$ cat config.mk
export PLATFORM = asap7
export DESIGN_NAME = hazard_scoreboard_flat
export DESIGN_NICKNAME = d
export VERILOG_FILES = /design/src/rtl/hazard_scoreboard_if.sv /design/src/rtl/hazard_scoreboard.sv /design/src/flat_wrapper.sv
export SDC_FILE = /design/constraint.sdc
export NUM_CORES = 1
export LEC_CHECK = 0
export ABC_AREA = 0
export BUFFER_PORTS_ARGS = -buffer_cell BUFx3_ASAP7_75t_R
export CORE_UTILIZATION = 45
export CORNER = TC
export DETAILED_ROUTE_END_ITERATION = 6
export GPL_TIMING_DRIVEN = 0
export PLACE_DENSITY = 0.71
export SETUP_SLACK_MARGIN = 5.0
export SYNTH_ARGS = -nofsm -noshare
export SYNTH_HDL_FRONTEND = slang
export SYNTH_SLANG_ARGS = --single-unit
$ cat constraint.sdc
# times in ps, capacitances in fF
create_clock -name clk -period 480 [get_ports clk]
set_clock_uncertainty 5 [all_clocks]
set_input_delay 48 -clock clk [delete_from_list [all_inputs] [get_ports clk]]
set_output_delay 48 -clock clk [all_outputs]
set_load 10 [all_outputs]
$ cat src/rtl/hazard_scoreboard_if.sv
`default_nettype none
// ============================================================================
// hazard_scoreboard_if : decode-side request and hazard/tag response bundle
// Revision: 1.0
// ============================================================================

interface hazard_scoreboard_if #(
  parameter int CNT_W = 16
);
  // Decode-stage instruction and pipeline control, driven by the controller
  logic             ID_VALID;
  logic [4:0]       RS;
  logic [4:0]       RT;
  logic             USES_RS;
  logic             USES_RT;
  logic [4:0]       RD;
  logic             WB_EN;
  logic             MEM_READ;
  logic             FLUSH;
  logic             MEM_READY;

  // Hazard controls and in-flight destination tags, driven by the scoreboard
  logic             STALL;
  logic             BUBBLE;
  logic             WB_EN_EX;
  logic [4:0]       RD_EX;
  logic             MEM_READ_EX;
  logic             WB_EN_MEM;
  logic [4:0]       RD_MEM;
  logic             WB_EN_WB;
  logic [4:0]       RD_WB;
  logic [CNT_W-1:0] STALL_CYCLES;

  modport master (
    output ID_VALID, RS, RT, USES_RS, USES_RT, RD, WB_EN, MEM_READ, FLUSH, MEM_READY,
    input  STALL, BUBBLE, WB_EN_EX, RD_EX, MEM_READ_EX, WB_EN_MEM, RD_MEM,
           WB_EN_WB, RD_WB, STALL_CYCLES
  );

  modport slave (
    input  ID_VALID, RS, RT, USES_RS, USES_RT, RD, WB_EN, MEM_READ, FLUSH, MEM_READY,
    output STALL, BUBBLE, WB_EN_EX, RD_EX, MEM_READ_EX, WB_EN_MEM, RD_MEM,
           WB_EN_WB, RD_WB, STALL_CYCLES
  );
endinterface

`default_nettype wire

$ cat src/rtl/hazard_scoreboard.sv
`default_nettype none
// ============================================================================
// hazard_scoreboard : EX/MEM/WB destination tag tracking, load-use stall and
//                     bubble generation, memory freeze, flush, stall counter.
// Revision: 1.0
// ============================================================================

module hazard_scoreboard #(
  parameter int CNT_W = 16
) (
  input  wire logic          clk,
  input  wire logic          rst,
  hazard_scoreboard_if.slave bus
);

  typedef struct packed {
    logic       wb_en;
    logic [4:0] rd;
    logic       mem_read;
  } ex_tag_t;

  // Past EX only the write tag matters to forwarding.
  typedef struct packed {
    logic       wb_en;
    logic [4:0] rd;
  } ret_tag_t;

  localparam logic [CNT_W-1:0] CNT_MAX = '1;
  localparam logic [CNT_W-1:0] CNT_ONE = CNT_W'(1);

  ex_tag_t          ex_q, ex_d, dec_tag;
  ret_tag_t         mem_q, mem_d, wb_q, wb_d;
  logic [CNT_W-1:0] cnt_q, cnt_d;
  logic             ex_live, rs_hit, rt_hit, load_use;
  logic             stall, bubble;

  // An invalid decode slot enters EX as an all-zero NOP tag.
  always_comb begin
    dec_tag = '0;
    if (bus.ID_VALID) begin
      dec_tag.wb_en    = bus.WB_EN;
      dec_tag.rd       = bus.RD;
      dec_tag.mem_read = bus.MEM_READ;
    end
  end

  assign ex_live  = ex_q.wb_en && (ex_q.rd != 5'd0);
  assign rs_hit   = bus.USES_RS && (bus.RS == ex_q.rd);
  assign rt_hit   = bus.USES_RT && (bus.RT == ex_q.rd);
  assign load_use = bus.ID_VALID && ex_live && ex_q.mem_read && (rs_hit || rt_hit);

  always_comb begin
    stall  = 1'b0;
    bubble = 1'b0;
    ex_d   = ex_q;
    mem_d  = mem_q;
    wb_d   = wb_q;
    cnt_d  = cnt_q;
    if (!bus.MEM_READY) begin
      stall = 1'b1;
    end else begin
      mem_d.wb_en = ex_q.wb_en;
      mem_d.rd    = ex_q.rd;
      wb_d        = mem_q;
      ex_d        = '0;
      if (bus.FLUSH) begin
        bubble = 1'b1;
      end else if (load_use) begin
        stall  = 1'b1;
        bubble = 1'b1;
        if (cnt_q != CNT_MAX) begin
          cnt_d = cnt_q + CNT_ONE;
        end
      end else begin
        ex_d = dec_tag;
      end
    end
  end

  always_ff @(posedge clk or posedge rst) begin
    if (rst) begin
      ex_q  <= '0;
      mem_q <= '0;
      wb_q  <= '0;
      cnt_q <= '0;
    end else begin
      ex_q  <= ex_d;
      mem_q <= mem_d;
      wb_q  <= wb_d;
      cnt_q <= cnt_d;
    end
  end

  assign bus.STALL        = stall;
  assign bus.BUBBLE       = bubble;
  assign bus.WB_EN_EX     = ex_q.wb_en;
  assign bus.RD_EX        = ex_q.rd;
  assign bus.MEM_READ_EX  = ex_q.mem_read;
  assign bus.WB_EN_MEM    = mem_q.wb_en;
  assign bus.RD_MEM       = mem_q.rd;
  assign bus.WB_EN_WB     = wb_q.wb_en;
  assign bus.RD_WB        = wb_q.rd;
  assign bus.STALL_CYCLES = cnt_q;

endmodule

`default_nettype wire
$ cat src/flat_wrapper.sv
// flat-port wrapper written by rule: the top's interface ports become plain ports
module hazard_scoreboard_flat 
#(
  parameter int CNT_W = 16
)
  (clk, rst, bus_ID_VALID, bus_RS, bus_RT, bus_USES_RS, bus_USES_RT, bus_RD, bus_WB_EN, bus_MEM_READ, bus_FLUSH, bus_MEM_READY, bus_STALL, bus_BUBBLE, bus_WB_EN_EX, bus_RD_EX, bus_MEM_READ_EX, bus_WB_EN_MEM, bus_RD_MEM, bus_WB_EN_WB, bus_RD_WB, bus_STALL_CYCLES);
  hazard_scoreboard_if #(.CNT_W(CNT_W)) bus_i ();
  input  wire logic clk;
  input  wire logic rst;
  input wire logic [$bits(bus_i.ID_VALID)-1:0] bus_ID_VALID;
  input wire logic [$bits(bus_i.RS)-1:0] bus_RS;
  input wire logic [$bits(bus_i.RT)-1:0] bus_RT;
  input wire logic [$bits(bus_i.USES_RS)-1:0] bus_USES_RS;
  input wire logic [$bits(bus_i.USES_RT)-1:0] bus_USES_RT;
  input wire logic [$bits(bus_i.RD)-1:0] bus_RD;
  input wire logic [$bits(bus_i.WB_EN)-1:0] bus_WB_EN;
  input wire logic [$bits(bus_i.MEM_READ)-1:0] bus_MEM_READ;
  input wire logic [$bits(bus_i.FLUSH)-1:0] bus_FLUSH;
  input wire logic [$bits(bus_i.MEM_READY)-1:0] bus_MEM_READY;
  output wire logic [$bits(bus_i.STALL)-1:0] bus_STALL;
  output wire logic [$bits(bus_i.BUBBLE)-1:0] bus_BUBBLE;
  output wire logic [$bits(bus_i.WB_EN_EX)-1:0] bus_WB_EN_EX;
  output wire logic [$bits(bus_i.RD_EX)-1:0] bus_RD_EX;
  output wire logic [$bits(bus_i.MEM_READ_EX)-1:0] bus_MEM_READ_EX;
  output wire logic [$bits(bus_i.WB_EN_MEM)-1:0] bus_WB_EN_MEM;
  output wire logic [$bits(bus_i.RD_MEM)-1:0] bus_RD_MEM;
  output wire logic [$bits(bus_i.WB_EN_WB)-1:0] bus_WB_EN_WB;
  output wire logic [$bits(bus_i.RD_WB)-1:0] bus_RD_WB;
  output wire logic [$bits(bus_i.STALL_CYCLES)-1:0] bus_STALL_CYCLES;
  assign bus_i.ID_VALID = bus_ID_VALID;
  assign bus_i.RS = bus_RS;
  assign bus_i.RT = bus_RT;
  assign bus_i.USES_RS = bus_USES_RS;
  assign bus_i.USES_RT = bus_USES_RT;
  assign bus_i.RD = bus_RD;
  assign bus_i.WB_EN = bus_WB_EN;
  assign bus_i.MEM_READ = bus_MEM_READ;
  assign bus_i.FLUSH = bus_FLUSH;
  assign bus_i.MEM_READY = bus_MEM_READY;
  assign bus_STALL = bus_i.STALL;
  assign bus_BUBBLE = bus_i.BUBBLE;
  assign bus_WB_EN_EX = bus_i.WB_EN_EX;
  assign bus_RD_EX = bus_i.RD_EX;
  assign bus_MEM_READ_EX = bus_i.MEM_READ_EX;
  assign bus_WB_EN_MEM = bus_i.WB_EN_MEM;
  assign bus_RD_MEM = bus_i.RD_MEM;
  assign bus_WB_EN_WB = bus_i.WB_EN_WB;
  assign bus_RD_WB = bus_i.RD_WB;
  assign bus_STALL_CYCLES = bus_i.STALL_CYCLES;
  hazard_scoreboard #(.CNT_W(CNT_W)) u_core (.clk(clk), .rst(rst), .bus(bus_i));
endmodule
==> impl_metrics.ini, run 1 <==
[sta]
worst_slew_pin_slew_ps = 86.8
fin_crit_sh = 0.872
relSlewSlack = 0.729
hold_violations = 0
finalSetupTns_ps = 0
fmax_ghz = 2.39
layout_min_cycle_time_ps = 418
drv_slew = 0
rsz0062_at_grt = false
finalSetupViolCount = 0

[setup_path]
worstPathRequired_ps = 427
path_cells = XNOR2x2 > OR4x1 > OR3x1 > AO21x1 > BUFx6f > BUFx12f > NAND2x1 > BUFx3
cp_slowest_cell = DFFASRHQNx1
startpoint_type = register
end_kind = output pin
worstSetupPathType = reg2out
cpPeakStageDelay_ps = 88
cp_max_fo = 10
critPathArrivalTime_ps = 366

[clock_tree]
cts-hold-fix-buffers = 0
clockRootBuffer = BUFx2
cts_resized = 0
cts_setup_buffers = 0
numCtsBuffers = 5
clock_latency_ps = 52
clk_pin_slew_ps = 33
cts_max_level = 2
cts_buffer_depth = 2
cts_tree = built
clock-sinks = 35

[die]
die_w_um = 9.75
rows = 28
coreArea_um2 = 58.4
io_pins = 61
initial_core_util = 0.463
die_y_um = 9.75
dieArea_um2 = 95.0

[layout]
utilization = 0.624
post_route_cells_drive_above_1_share = 0.377
area_growth_pct = 34.9
n_fill_cell = 342
finalNetCount = 307
antenna_cells = 0

[min_path]
hold_class = in2async

[detailed_routing]
wl_per_cell_um = 1.49
wl_um = 507
antenna_left = 0
vias = 1960
remaining_drc_errors = 0
first_pass_iters = 2
drtIter0Drc = 10
via_per_inst = 5.76

[logic_synthesis]
synth_cell_types = 26
syn_area_per_cell_um2 = 0.149
synth_area_um2 = 27.0
async_flop_share = 1.00
syn-instance-count = 181
yosys-top-cells-area = DFFASRHQNx1 (49%), INVx1 (6.3%), OA21x2 (6.0%)
synth-seq-cells = 35
synth_flop_cell = DFFASRHQNx1
yosys_warnings = 1
yosysTopAreaCellShare = 0.491
yosysSeqAreaShare = 0.491
yosysMostFrequentCell = INVx1
yosys.area.top_type = DFFASRHQNx1
synth_commonest_cells = INVx1 (39), DFFASRHQNx1 (35), NAND2x1 (18), OA21x2 (16), OR3x1 (13)

[placement]
dpl.hpwl_um = 388
routabilityCongestion = 0.539
io_buffers = 59

[flow_run]
drv_cap = 0

[global_routing]
grt_max_degree = 36
grt_overflow = 0
grt_use_total = 0.0671
grt_pass1_vias = 1822
grt_pass1_wl_um = 815

[status]
outcome = complete, no violations

[pwr]
max-vdd-ir-drop_mv = 1.36
pwr_density_cell_mw_per_mm2 = 4710
leakage_uw = 0.0288
## sequential cells by signal, summed over array words and instances (netlist names)
register,cells
u_core.bus.WB_EN_WB,1
u_core.bus.RD_EX,5
u_core.bus.MEM_READ_EX,1
u_core.bus.STALL_CYCLES,16
u_core.bus.RD_MEM,5
u_core.bus.WB_EN_MEM,1
u_core.bus.RD_WB,5
u_core.bus.WB_EN_EX,1
## where the power goes
part,internal (uW),switching [uW]
registers,64.9,3.01
clock network,26.5,28.6
logic,18.3,30.0
## cell usage in the layout (no fill, tap or decap), drive strengths merged
| cell type | n |
|---|---|
| OR4 | 8 |
| BUF | 75 |
| AND2 | 4 |
| AND4 | 1 |
| TIEHI | 35 |
| AO21 | 1 |
| OR3 | 13 |
| OA222 | 1 |
| XOR2 | 2 |
| NOR2 | 5 |
| XNOR2 | 15 |
| OR5 | 2 |
| AOI211 | 1 |
| NAND2 | 18 |
| AOI22 | 1 |
| OAI21 | 3 |
| OA21 | 16 |
| DFFASRHQN | 35 |
| AND3 | 1 |
| INV | 39 |
| AND5 | 1 |
| AO22 | 7 |
## per-layer routing
metal	vias to the layer above	GRT usage	share of wire	routed length [um]
M7	-	0	0	0
M3	118	0.125	0.47	236
M2	1063	0.144	0.39	197
M5	0	0.0352	0.067	34
M6	0	0	0	0
M1	738	-	-	-
M4	41	0.0266	0.077	39
## critical path: cells and delay by family (launching register included)
| kind | cells | cell delay (ps) |
|---|---|---|
| xor gates and xnor gates | 1 | 46 |
| DFF | 1 | 88 |
| and+or+nand+nor | 3 | 75 |
| AOI/OAI and AO/OA | 1 | 25 |
| buffers and inverters | 3 | 77 |
## final timing paths
check	start	endpoint	slack, ps	depth (start not counted)
worst max-delay path	u_core.bus.RD_EX[4]$_DFFE_PP0P_	bus_STALL	62	8
worst min-delay path	rst	u_core.bus.STALL_CYCLES[7]$_DFFE_PP0P_	1	2
worst max register to register	u_core.bus.RD_EX[4]$_DFFE_PP0P_	u_core.bus.STALL_CYCLES[3]$_DFFE_PP0P_	140	8
worst min register to register	u_core.bus.STALL_CYCLES[15]$_DFFE_PP0P_	u_core.bus.STALL_CYCLES[15]$_DFFE_PP0P_	54	1
max in group asynchronous	rst	u_core.bus.RD_MEM[3]$_DFFE_PP0P_	396	3
min in group clk	bus_RD[2]	u_core.bus.RD_EX[2]$_DFFE_PP0P_	5	2
## metrics by stage
| step | instance area [um^2] | hold WS [ps] | std cells | setup slack, ps | power (uW) |
|---|---|---|---|---|---|
| 2_1_floorplan | 28.5 | 50.4 | 215 | 136 | 104 |
| 3_3_place_gp | 35.3 | 55.1 | 330 | 123 | 118 |
| 3_5_place_dp | 35.3 | 55.2 | 330 | 123 | 118 |
| 4_1_cts | 36.1 | 3.25 | 338 | 60.9 | 171 |
| 5_1_grt | 36.4 | 0.531 | 340 | 51.2 | 176 |
| 6_report | 36.4 | 1.22 | 340 | 61.5 | 171 |
## final cells by class
type,instances,area [um^2],share of cell area
flip-flops and latches,35,13.3,0.364
repair buffers,61,5.51,0.151
plain buffers,6,0.773,0.0212
clock buffers,8,0.787,0.0216
well taps,56,1.63,0.0448
multi-input cells,100,11.2,0.308
tie cells,35,1.53,0.0420
inverters,39,1.71,0.0468
## cell families (layout without fill, tap and decap cells)
kind of cell / Yosys count / count (layout) / synth area share
xor+xnor: 17 / 17 / 0.105
other cells: 1 / 35 / 0.00162
compound gates: 30 / 30 / 0.129
flops: 35 / 35 / 0.491
simple gates: 53 / 53 / 0.182
buf+inv: 45 / 114 / 0.0917
Note: power is estimated with default switching activity, not from simulation.
==> inputs of run 2 (changes only) <==
CORE_UTILIZATION = 57   (was 45)
PLACE_DENSITY = 0.87   (was 0.71)
==> run 2 against run 1 <==
Sequential power barely moved. Total power down 0.58%. Largest cell class unchanged. Largest power group unchanged. Die area is 17% lower. Maximum frequency increased by 0.26%. Critical path depth did not move. Count of clock-buffer cells in the layout down 1. Routed wire length decreased by 1.6%. Final cell count shrank 1.8%. Clock power fell by 3%. Global-route usage grew 1.7 points. Sequential share of layout area is 0.088 points higher. Utilization up 16 points.
==> impl_metrics.ini, run 2 (same netlist as run 1, synthesis figures left out) <==
[status]
outcome = complete, no violations

[placement]
pre_cts_ws_ps = 126
dp.cells = 324
dpl.hpwl_um = 386
placed_area_um2 = 35.1
routabilityCongestion = 0.518
io_buffers = 59

[sta]
finalSetupViolCount = 0
relSlewSlack = 0.779
finalSetupTns_ps = 0
fin_crit_sh = 0.870
layout_min_cycle_time_ps = 417
hold_violations = 0
drv_slew = 0
worst_slew_pin_slew_ps = 70.7
worst_slack_ps = 62.6
fmax_ghz = 2.40
rsz0062_at_grt = false

[setup_path]
cp_slowest_cell = DFFASRHQNx1
cpPeakStageDelay_ps = 87
startpoint_type = register
end_kind = output pin
worstPathRequired_ps = 427
critPathArrivalTime_ps = 364
path_cells = XNOR2x2 > OR4x1 > OR3x1 > AO21x1 > BUFx6f > BUFx12f > NAND2x1 > BUFx3
worstSetupPathType = reg2out
cp_max_fo = 10

[clock_tree]
cts_buffer_depth = 2
cts_max_level = 2
clock_latency_ps = 52
clk_pin_slew_ps = 32
cts_tree = built
clock-sinks = 35
clockRootBuffer = BUFx2
cts_setup_buffers = 0
numCtsBuffers = 5

[die]
dieArea_um2 = 78.9
die_w_um = 8.88
io_pins = 61
rows = 25
coreArea_um2 = 46.3
die_y_um = 8.88
initial_core_util = 0.584

[min_path]
hold_class = in2reg

[detailed_routing]
drtIter0Drc = 18
wl_um = 499
antenna_left = 0
vias = 1922
remaining_drc_errors = 0
first_pass_iters = 2
via_per_inst = 5.75
wl_per_cell_um = 1.49

[layout]
largest_reg_flops = 16
final_cells = 334
layout_commonest_cell = BUFx3
finalNetCount = 308
utilization = 0.785
final_cell_mix = BUFx3 (59), INVx1 (39), DFFASRHQNx1 (35), TIEHIx1 (35), NAND2x1 (18)
stdcell_area_um2 = 36.3
area_growth_pct = 34.5
antenna_cells = 0
post_route_cells_drive_above_1_share = 0.377

[global_routing]
grt_pass1_vias = 1920
grt_max_degree = 36
grt_use_total = 0.0839
grt_pass1_wl_um = 835
grt_overflow = 0

[pwr]
leakage_uw = 0.0290
max-vdd-ir-drop_mv = 1.15
pwr_density_cell_mw_per_mm2 = 4690

[flow_run]
drv_cap = 0
run 2: changes by cell type in the layout (fill, tap and decap cells not counted):
cell and delta:
BUFx6f -1, BUFx8 -1, BUFx10 +2
run 2: cell type report:
| class | instances | area (um^2) |
|---|---|---|
| plain buffers | 6 | 0.773 |
| clock buffers | 7 | 0.744 |
| fillers | 217 | 9.94 |
| inverters | 39 | 1.71 |
| multi-input cells | 100 | 11.2 |
| flip-flops and latches | 35 | 13.3 |
| well taps | 50 | 1.46 |
| tie cells | 35 | 1.53 |
| repair buffers | 62 | 5.64 |
run 2: worst paths after layout:
check | to | slack, ps | depth (start not counted) | from
min in group asynchronous | u_core.bus.WB_EN_WB$_DFFE_PP0P_ | 11 | 3 | rst
min | u_core.bus.RD_EX[4]$_DFFE_PP0P_ | 4 | 2 | bus_RD[4]
max reg2reg | u_core.bus.STALL_CYCLES[3]$_DFFE_PP0P_ | 145 | 8 | u_core.bus.RD_EX[4]$_DFFE_PP0P_
min reg2reg | u_core.bus.STALL_CYCLES[15]$_DFFE_PP0P_ | 53 | 1 | u_core.bus.STALL_CYCLES[15]$_DFFE_PP0P_
max | bus_STALL | 63 | 8 | u_core.bus.RD_EX[4]$_DFFE_PP0P_
max in group asynchronous | u_core.bus.STALL_CYCLES[1]$_DFFE_PP0P_ | 393 | 4 | rst
run 2: power by group:
part	switching (uW)	internal, uW	leakage, uW
Clock	27.3	26.3	0.000887
Combinational	30.2	18.6	0.0223
Sequential	3.12	65.0	0.00583
run 2: timing repair:
item                      in CTS  in global routing
hold endpoints to repair       0                  4
gates resized for setup        0                  0
hold buffers                   0                  1
run 2: worst max-delay path, delay by kind of cell (launching register included):
kind                      cells  cell delay (ps)
buffers and inverters         3               76
xor gates and xnor gates      1               45
and+or+nand+nor               3               76
AOI/OAI and AO/OA             1               25
DFF                           1               87
run 2: layer usage:
metal | routed length [um] | track usage | share of wire | vias up
M4 | 63 | 0.0433 | 0.13 | 38
M2 | 163 | 0.174 | 0.33 | 1010
M5 | 27 | 0.0382 | 0.054 | 0
M1 | - | - | - | 741
M3 | 244 | 0.159 | 0.49 | 133
M7 | 0 | 0 | 0 | -
M6 | 0 | 0 | 0 | 0
run 2: metrics by stage:
| step | hold slack [ps] | total power [uW] |
|---|---|---|
| after global routing | 1.26 | 175 |
| after global placement | 54.0 | 117 |
| after floorplan | 50.4 | 104 |
| after CTS | 4.00 | 170 |
| final | 4.38 | 170 |
| after detailed placement | 54.9 | 118 |
==> inputs of run 3 (changes only) <==
==> constraint.sdc (replaced) <==
# times in ps, capacitances in fF
create_clock -name clk -period 480 [get_ports clk]
set_clock_uncertainty 5 [all_clocks]
set_input_delay 24 -clock clk [delete_from_list [all_inputs] [get_ports clk]]
set_output_delay 24 -clock clk [all_outputs]
set_load 10 [all_outputs]
==> run 3 against run 2 <==
Combinational power is 2% higher. Sequential power hardly changed. Routed wire length is 4.2% higher. Count of clock-buffer cells in the layout stayed put. Non-clock buffer count is 12 higher. Sequential cell count stayed put. Register-to-register slack hardly changed. Maximum frequency is 5.9% higher. Clock power is 0.7% higher. Worst setup slack better by 23 ps. Critical path type unchanged.
==> impl_metrics.ini, run 3 (same netlist as run 1, synthesis figures left out) <==
[sta]
rsz0062_at_grt = false
layout_min_cycle_time_ps = 394
worst_slew_pin_slew_ps = 291
relSlewSlack = 0.0913
drv_slew = 0
fmax_ghz = 2.54
fin_crit_sh = 0.821
finalSetupTns_ps = 0
finalSetupViolCount = 0
timing.hold.ws_ps = 14.5
hold_violations = 0

[setup_path]
critPathBufInv = 3
critPathArrivalTime_ps = 365
r2r-end = u_core.bus.STALL_CYCLES[3]$_DFFE_PP0P_
worstPathRequired_ps = 451
path_delay_family = flip-flops
cpPeakStageDelay_ps = 85
path_cells = XNOR2x2 > OR4x1 > OR3x1 > AO21x1 > BUFx6f > BUFx12f > NAND2x1 > BUFx3
cp_max_fo = 10
end_kind = output pin
reg2reg_from = u_core.bus.RD_EX[3]$_DFFE_PP0P_
cp_slowest_cell = DFFASRHQNx1
worstSetupPathType = reg2out
r2r_cells = 8
startpoint_type = register
r2r_setup_slack_ps = 144

[placement]
dp.cells = 324
routabilityCongestion = 0.518
io_buffers = 59
dpl.hpwl_um = 386

[detailed_routing]
remaining_drc_errors = 0
drtIter0Drc = 19
wl_um = 520
vias = 1984
via_per_inst = 5.73
first_pass_iters = 2
antenna_left = 0
wl_per_cell_um = 1.50

[layout]
n_fill_cell = 215
final_cells = 346
post_route_cells_drive_above_1_share = 0.402
largest_reg_flops = 16
antenna_cells = 0
finalNetCount = 320
final_cell_mix = BUFx3 (59), INVx1 (39), DFFASRHQNx1 (35), TIEHIx1 (35), BUFx2 (23)
area_growth_pct = 36.8
layout_commonest_cell = BUFx3

[global_routing]
grt_overflow = 0
grt_use_total = 0.0879
grt_max_degree = 36
grt_pass1_vias = 1996
grt_pass1_wl_um = 872

[die]
io_pins = 61
coreArea_um2 = 46.3
die_y_um = 8.88
die_w_um = 8.88
initial_core_util = 0.584
dieArea_um2 = 78.9
rows = 25

[clock_tree]
clock_latency_ps = 52
numCtsBuffers = 5
clockRootBuffer = BUFx2
cts_buffer_depth = 2
cts_max_level = 2
cts_tree = built
clock-sinks = 35
clk_pin_slew_ps = 32

[min_path]
hold_class = in2reg
hold_end = u_core.bus.RD_EX[3]$_DFFE_PP0P_
min_from = bus_RD[3]
whs_path_depth = 4

[pwr]
pwr_density_cell_mw_per_mm2 = 4650
max-vdd-ir-drop_mv = 1.13
leakage_uw = 0.0293

[status]
outcome = complete, no violations

[flow_run]
drv_cap = 0
==> run 3: cell count changes in the layout (fill, tap and decap cells not counted), sizes merged <==
cell,before,now
BUF,75,87
==> run 3: worst max path at each step <==
stage / slack (ps) / startpoint / end / depth (start not counted)
floorplan: 160 / u_core.bus.RD_EX[4]$_DFFE_PP0P_ / bus_STALL / 7
global placement: 150 / u_core.bus.RD_EX[4]$_DFFE_PP0P_ / u_core.bus.STALL_CYCLES[3]$_DFFE_PP0P_ / 8
detailed placement: 145 / u_core.bus.RD_EX[4]$_DFFE_PP0P_ / u_core.bus.STALL_CYCLES[3]$_DFFE_PP0P_ / 8
CTS: 88 / u_core.bus.RD_EX[4]$_DFFE_PP0P_ / bus_STALL / 8
global route: 77 / u_core.bus.RD_EX[4]$_DFFE_PP0P_ / bus_STALL / 8
finish: 86 / u_core.bus.RD_EX[3]$_DFFE_PP0P_ / bus_STALL / 8
==> run 3: worst register-to-register path: cells and delay by family (launching register included) <==
family | cells | stage delay (ps)
and+or+nand+nor | 3 | 100
buffers and inverters | 2 | 44
AOI/OAI and AO/OA | 1 | 25
DFF | 1 | 85
xor gates and xnor gates | 2 | 59
==> run 3: final cells by class <==
cell class | count | area [um^2] | share of cell area
clock buffers | 7 | 0.744 | 0.0201
flip-flops and latches | 35 | 13.3 | 0.359
repair buffers | 74 | 6.25 | 0.169
inverters | 39 | 1.71 | 0.0462
tie cells | 35 | 1.53 | 0.0414
well taps | 50 | 1.46 | 0.0394
multi-input cells | 100 | 11.2 | 0.304
plain buffers | 6 | 0.773 | 0.0209
==> run 3: metrics by stage <==
stage / instance area [um^2] / utilization / setup WS [ps] / total power, uW
floorplan: 28.5 / - / 160 / 104
global placement: 35.1 / 0.759 / 150 / 117
detailed placement: 35.1 / 0.759 / 145 / 118
CTS: 36.9 / 0.797 / 88.3 / 172
global route: 37.0 / 0.798 / 77.1 / 177
finish: 37.0 / 0.798 / 86.0 / 172
==> run 3: report_power, final <==
| part | leakage (uW) | switching, uW | internal, uW |
|---|---|---|---|
| Clock | 0.000887 | 27.7 | 26.3 |
| Sequential | 0.00583 | 3.15 | 65.0 |
| Combinational | 0.0226 | 30.7 | 19.1 |
| Total | 0.0293 | 61.5 | 110 |
==> run 3: what timing repair did <==
item                                   4_1_cts  5_1_grt
gates resized for setup                      0        0
hold buffers                                14        1
setup buffers                                0        0
endpoints found under the hold margin        7        1
setup endpoints to repair                    0        0
==> run 3: layer usage <==
layer / wire, um / vias up / GRT usage
M1: - / 765 / -
M2: 170 / 1047 / 0.177
M3: 257 / 134 / 0.173
M4: 61 / 38 / 0.0423
M5: 30 / 0 / 0.0404
M6: 0 / 0 / 0
M7: 0 / - / 0
